--- config.mk ---
export PLATFORM = asap7
export DESIGN_NAME = cpu_sequencer
export DESIGN_NICKNAME = d
export VERILOG_FILES = /design/src/rtl/cpu_pkg.sv /design/src/rtl/cpu_decode.sv /design/src/rtl/cpu_sequencer.sv
export SDC_FILE = /design/constraint.sdc
export NUM_CORES = 1
export LEC_CHECK = 0
export ABC_AREA = 1
export BUFFER_PORTS_ARGS = -buffer_cell BUFx2_ASAP7_75t_R
export CAP_MARGIN = 5
export CORE_MARGIN = 1.2
export CORE_UTILIZATION = 35
export CORNER = BC
export CTS_BUF_LIST = BUFx8_ASAP7_75t_R
export DETAILED_ROUTE_END_ITERATION = 6
export GPL_TIMING_DRIVEN = 0
export HOLD_SLACK_MARGIN = 15.0
export PLACE_DENSITY = 0.75
export REMOVE_ABC_BUFFERS = 1
export SLEW_MARGIN = 40
export SYNTH_ARGS = -nofsm -noshare
export SYNTH_HDL_FRONTEND = slang
export SYNTH_HIERARCHICAL = 1
export SYNTH_MINIMUM_KEEP_SIZE = 0
export SYNTH_SLANG_ARGS = --single-unit
--- constraint.sdc ---
# times in ps, capacitances in fF
create_clock -name clk -period 183 [get_ports clk]
set_input_delay 9.15 -clock clk [delete_from_list [all_inputs] [get_ports clk]]
set_output_delay 9.15 -clock clk [all_outputs]
set_load 0.5 [all_outputs]
--- src/rtl/cpu_pkg.sv ---
// rtl/cpu_pkg.sv - shared opcode, state and datapath-control encodings for the 16-bit CPU
package cpu_pkg;

    localparam logic [3:0] OP_LDI  = 4'h0;
    localparam logic [3:0] OP_ADD  = 4'h1;
    localparam logic [3:0] OP_SUB  = 4'h2;
    localparam logic [3:0] OP_LD   = 4'h3;
    localparam logic [3:0] OP_ST   = 4'h4;
    localparam logic [3:0] OP_CMP  = 4'h6;
    localparam logic [3:0] OP_JMP  = 4'h7;
    localparam logic [3:0] OP_JZ   = 4'h8;
    localparam logic [3:0] OP_JN   = 4'h9;
    localparam logic [3:0] OP_HALT = 4'hF;

    typedef enum logic [2:0] {
        ST_IDLE   = 3'd0,
        ST_FETCH  = 3'd1,
        ST_DECODE = 3'd2,
        ST_EXEC   = 3'd3,
        ST_MEM    = 3'd4,
        ST_HALT   = 3'd5
    } state_t;

    localparam logic [1:0] ALU_ADD  = 2'd0;
    localparam logic [1:0] ALU_SUB  = 2'd1;
    localparam logic [1:0] ALU_PASS = 2'd2;

    localparam logic [1:0] WSEL_IMM = 2'd0;
    localparam logic [1:0] WSEL_ALU = 2'd1;
    localparam logic [1:0] WSEL_MEM = 2'd2;

endpackage

--- src/rtl/cpu_decode.sv ---
// rtl/cpu_decode.sv - opcode classifier feeding the sequencer control decisions
module cpu_decode
    import cpu_pkg::*;
(
    input  logic [3:0] opcode,
    output logic       is_alu,
    output logic       is_mem,
    output logic       is_jump,
    output logic       is_halt,
    output logic       is_illegal,
    output logic       writes_rf
);

    always_comb begin
        is_alu     = 1'b0;
        is_mem     = 1'b0;
        is_jump    = 1'b0;
        is_halt    = 1'b0;
        is_illegal = 1'b0;
        writes_rf  = 1'b0;
        case (opcode)
            OP_LDI:                 writes_rf = 1'b1;
            OP_ADD, OP_SUB: begin
                is_alu    = 1'b1;
                writes_rf = 1'b1;
            end
            OP_CMP:                 is_alu = 1'b1;
            OP_LD: begin
                is_mem    = 1'b1;
                writes_rf = 1'b1;
            end
            OP_ST:                  is_mem = 1'b1;
            OP_JMP, OP_JZ, OP_JN:   is_jump = 1'b1;
            OP_HALT:                is_halt = 1'b1;
            default:                is_illegal = 1'b1;
        endcase
    end

endmodule

--- src/rtl/cpu_sequencer.sv ---
// rtl/cpu_sequencer.sv - multi-cycle fetch/decode/execute control unit owning the PC and IR
module cpu_sequencer
    import cpu_pkg::*;
#(
    parameter logic [7:0] RESET_PC = 8'h00
) (
    input  logic        clk,
    input  logic        reset,
    input  logic        run,
    input  logic        step,
    output logic        mem_req,
    output logic        mem_we,
    output logic [7:0]  mem_addr,
    input  logic        mem_ack,
    input  logic [15:0] mem_rdata,
    output logic [15:0] ir,
    output logic [7:0]  pc,
    input  logic        flag_n,
    input  logic        flag_z,
    output logic [3:0]  rf_ra1,
    output logic [3:0]  rf_ra2,
    output logic [3:0]  rf_wa,
    output logic        rf_we,
    output logic [1:0]  rf_wsel,
    output logic [1:0]  alu_op,
    output logic        flags_we,
    output logic        halted,
    output logic        illegal,
    output logic [2:0]  state
);

    state_t      state_q, state_d;
    logic [15:0] ir_q;
    logic [7:0]  pc_q;
    logic        illegal_q;
    logic        is_alu, is_mem, is_jump, is_halt, is_illegal, writes_rf;
    logic        take_jump;
    state_t      boundary_next;

    cpu_decode u_decode (
        .opcode     (ir_q[15:12]),
        .is_alu     (is_alu),
        .is_mem     (is_mem),
        .is_jump    (is_jump),
        .is_halt    (is_halt),
        .is_illegal (is_illegal),
        .writes_rf  (writes_rf)
    );

    // Conditional jumps use the flags as they stand during EXEC of the jump itself.
    assign take_jump = is_jump && ((ir_q[15:12] == OP_JMP)
                                || (ir_q[15:12] == OP_JZ && flag_z)
                                || (ir_q[15:12] == OP_JN && flag_n));

    assign boundary_next = run ? ST_FETCH : ST_IDLE;

    always_ff @(posedge clk) begin
        if (reset) begin
            state_q   <= ST_IDLE;
            ir_q      <= 16'h0000;
            pc_q      <= RESET_PC;
            illegal_q <= 1'b0;
        end else begin
            state_q <= state_d;
            if (state_q == ST_FETCH && mem_ack) begin
                ir_q <= mem_rdata;
            end
            if (state_q == ST_DECODE) begin
                pc_q <= pc_q + 8'd1;
                if (is_illegal) begin
                    illegal_q <= 1'b1;
                end
            end
            if (state_q == ST_EXEC && take_jump) begin
                pc_q <= ir_q[7:0];
            end
        end
    end

    always_comb begin
        state_d  = state_q;
        mem_req  = 1'b0;
        mem_we   = 1'b0;
        mem_addr = pc_q;
        rf_we    = 1'b0;
        rf_wsel  = WSEL_IMM;
        alu_op   = ALU_ADD;
        flags_we = 1'b0;
        case (state_q)
            ST_IDLE: begin
                if (run || step) begin
                    state_d = ST_FETCH;
                end
            end
            ST_FETCH: begin
                mem_req = 1'b1;
                if (mem_ack) begin
                    state_d = ST_DECODE;
                end
            end
            ST_DECODE: begin
                state_d = (is_illegal || is_halt) ? ST_HALT : ST_EXEC;
            end
            ST_EXEC: begin
                rf_we = writes_rf && !is_mem;
                if (is_alu) begin
                    rf_wsel  = WSEL_ALU;
                    flags_we = 1'b1;
                    alu_op   = (ir_q[15:12] == OP_ADD) ? ALU_ADD : ALU_SUB;
                end
                state_d = is_mem ? ST_MEM : boundary_next;
            end
            ST_MEM: begin
                mem_req  = 1'b1;
                mem_addr = ir_q[7:0];
                mem_we   = (ir_q[15:12] == OP_ST);
                if (mem_ack) begin
                    if (ir_q[15:12] == OP_LD) begin
                        rf_we   = 1'b1;
                        rf_wsel = WSEL_MEM;
                    end
                    state_d = boundary_next;
                end
            end
            ST_HALT: state_d = ST_HALT;
            default: state_d = ST_IDLE;
        endcase
    end

    assign ir      = ir_q;
    assign pc      = pc_q;
    assign rf_ra1  = ir_q[11:8];
    assign rf_ra2  = ir_q[7:4];
    assign rf_wa   = ir_q[11:8];
    assign halted  = (state_q == ST_HALT);
    assign illegal = illegal_q;
    assign state   = state_q;

endmodule
==> results.json <==
{
  "die_w_um": 11.39,
  "instances_no_fill": 433,
  "synthFlopType": "DFFHQNx1",
  "via_per_inst": 5.739,
  "violations": "setup timing",
  "grt_pass1_vias": 2391,
  "p_sw_uw": 251.1,
  "fin_nets": 394,
  "pwr-share-seq_pct": 39.1,
  "synth-async-reset-ratio_pct": 0,
  "powerDensity_mw_per_mm2": 18250,
  "yosys_warnings": 33,
  "gp_congestion": 0.5336,
  "ir_drop_v": 0.005687,
  "tritoncts": "done",
  "worstPathRequired_ps": 174,
  "antenna_left": 0,
  "grt_pass1_wl_um": 1097,
  "wl_m2_um": 255,
  "worstReg2RegStart": "ir[13]$_SDFFE_PP0P_",
  "p_int_uw": 510.6,
  "syn_inst": 243,
  "grt_setup_unrepaired": "yes",
  "rows": 32,
  "outcome": "complete, but fails checks",
  "cp-start-kind": "flop",
  "post-route-min-period_ps": 196.8,
  "crit_fanout": 4,
  "synth_area_um2": 28.29,
  "syn_avg_cell_area_um2": 0.1164,
  "wl_m4_um": 69,
  "cts.sinks": 28,
  "dieHeight_um": 11.39,
  "combPwrFrac_pct": 41.6,
  "worstHoldPathType": "in2reg",
  "min_from": "step",
  "cts_root_buf": "BUFx8",
  "grt_usage_pct": 6.572,
  "clkSlewWorstSetupHoldPaths_ps": 15,
  "vias": 2485,
  "cts_max_level": 1,
  "clk_latency_ps": 35,
  "synth-seq-area-share_pct": 28.87,
  "period_share_pct": 107.5,
  "slew-limit-headroom_pct": 74.76,
  "ys_ff_latch": 28,
  "wl_um": 698,
  "syn_to_final_growth_pct": 47.53,
  "finalPower_uw": 761.6,
  "final_hold_viol_count": 0,
  "fmax_mhz": 5082,
  "drt_iter0_drc": 40,
  "grt_max_degree": 19,
  "leakage_nw": 30.39,
  "worstMarginPinSlew_ps": 80.78,
  "wl_m3_um": 340,
  "hpwlAfterDp_um": 491.4,
  "dr.pass1.iters": 3,
  "io_buffer_count": 78,
  "setup_slack_ps": -13.79,
  "grt.overflow.total": 0,
  "swShare_pct": 32.96,
  "placed_area_um2": 34.12,
  "start_util_pct": 36.74,
  "slew_violations": 0,
  "pwr-share-clk_pct": 19.3,
  "worstPathArrival_ps": 188,
  "diodes": 0,
  "criticalPathCategory": "reg2out",
  "fillerInstances": 419,
  "cp-startpoint": "state[1]$_SDFFE_PP0P_",
  "io_pins": 80,
  "cap_violations": 0,
  "end_kind": "primary output",
  "drc_errors": 0,
  "synthDistinctLibCells": 34,
  "cts_buffers": 3,
  "clock_path_buffers": 2,
  "final_cell_mix": "BUFx2, BUFx3, INVx1, NAND2x1, DFFHQNx1",
  "core_um2": 76.98,
  "setup_violations": 21,
  "wl_per_cell_um": 1.612,
  "dp.cells": 362,
  "fin_area_um2": 41.73,
  "layout_commonest_cell": "BUFx2",
  "fin_skew_ps": 1.756,
  "die_area_um2": 129.7,
  "layout-drive-gt1-share_pct": 62.06,
  "pre_cts_ws_ps": -48.99
}
per-layer routing:
metal  vias up  part of all wire, %  GRT usage, %
M5           0                  4.6         1.775
M3         124                   49         13.99
M4          40                  9.9         3.111
M7           -                    0             0
M1        1020                    -             -
M6           0                    0             0
M2        1301                   37         12.93
through the flow:
stage	hold slack (ps)	TNS [ps]	util (%)
3_5_place_dp	31.68	-786.2	44.32
3_3_place_gp	31.55	-1382	43.94
6_report	15.15	-139.9	54.20
5_1_grt	16.27	-262.1	54.20
4_1_cts	15.09	-115.6	52.65
2_1_floorplan	3.884	-633.3	-
final cells by class:
| class | count | area, um^2 | area share [%] |
|---|---|---|---|
| multi-input cells | 147 | 16.87 | 40.43 |
| flip-flops and latches | 28 | 8.238 | 19.74 |
| repair buffers | 148 | 12.03 | 28.83 |
| inverters | 42 | 2.158 | 5.171 |
| tie cells | 1 | 0.04374 | 0.1048 |
| well taps | 64 | 1.866 | 4.472 |
| clock buffers | 3 | 0.5249 | 1.258 |
registers in the layout (all words and copies together) (netlist names):
| signal | count |
|---|---|
| state | 3 |
| ir | 16 |
| illegal | 1 |
| pc | 8 |
power by group through the flow:
stage | clock, mW | combinational, mW | sequential (mW)
final | 0.147 | 0.317 | 0.298
after global routing | 0.154 | 0.332 | 0.300
after CTS | 0.148 | 0.307 | 0.296
after detailed placement | 0 | 0.243 | 0.309
after global placement | 0 | 0.240 | 0.308
after floorplan | 0 | 0.169 | 0.305
path summary, 6_finish.rpt:
check                           to  slack [ps]  cells after the start
min reg2reg     pc[7]$_SDFFE_PP0P_          51                      3
min          state[2]$_SDFFE_PP0P_          15                      5
max reg2reg     pc[7]$_SDFFE_PP0P_          -8                     10
max                          rf_we         -14                      6
worst max-delay path, cell delays in order (launching register included):
cell and delay, ps:
DFFHQNx1 43, INVx2 11, OR3x4 41, INVx4 9
AND4x1 23, AO21x1 13, BUFx3 12
Yosys cell counts, types with 2 or more instances:
cell type  instances  share of area (%)
OR3x1              3               0.93
AND2x2             5                1.5
BUFx6f             2                1.0
DFFHQNx1          28                 29
OA21x2             3                1.1
OR2x2              2               0.62
AOI22x1            4                2.1
INVx1             31                4.8
AOI21x1           16                6.6
NAND3x1            3                1.7
NOR2x2             3                1.5
OAI21x1            5                2.1
AND3x1             5                1.5
INVx3              2               0.52
XOR2x2             4                2.3
AO21x1            12                3.7
AND4x1             3                1.1
INVx2              8                1.6
NAND2x2           11                5.7
OA211x2           16                6.6
NAND2x1           26                8.0
BUFx2             20                5.2
BUFx3              3               0.93
NOR2x1            18                5.6
logic make-up after synthesis:
logic type | count (synthesis) | synth area share [%]
compound gates | 59 | 23.81
xor+xnor | 4 | 2.268
buf+inv | 67 | 14.38
flops | 28 | 28.87
other cells | 1 | 0.1546
simple gates | 84 | 30.52
timing repair:
| item | 4_1_cts | 5_1_grt |
|---|---|---|
| hold buffers | 37 | 0 |
| pin swaps | 9 | 5 |
| setup endpoints to repair | 37 | 31 |
| gates resized for setup | 28 | 16 |
| cloned | 1 | 1 |
| setup buffers | 23 | 6 |
| hold endpoints to repair | 26 | 0 |
No activity file was read; power rests on OpenSTA's default activity.
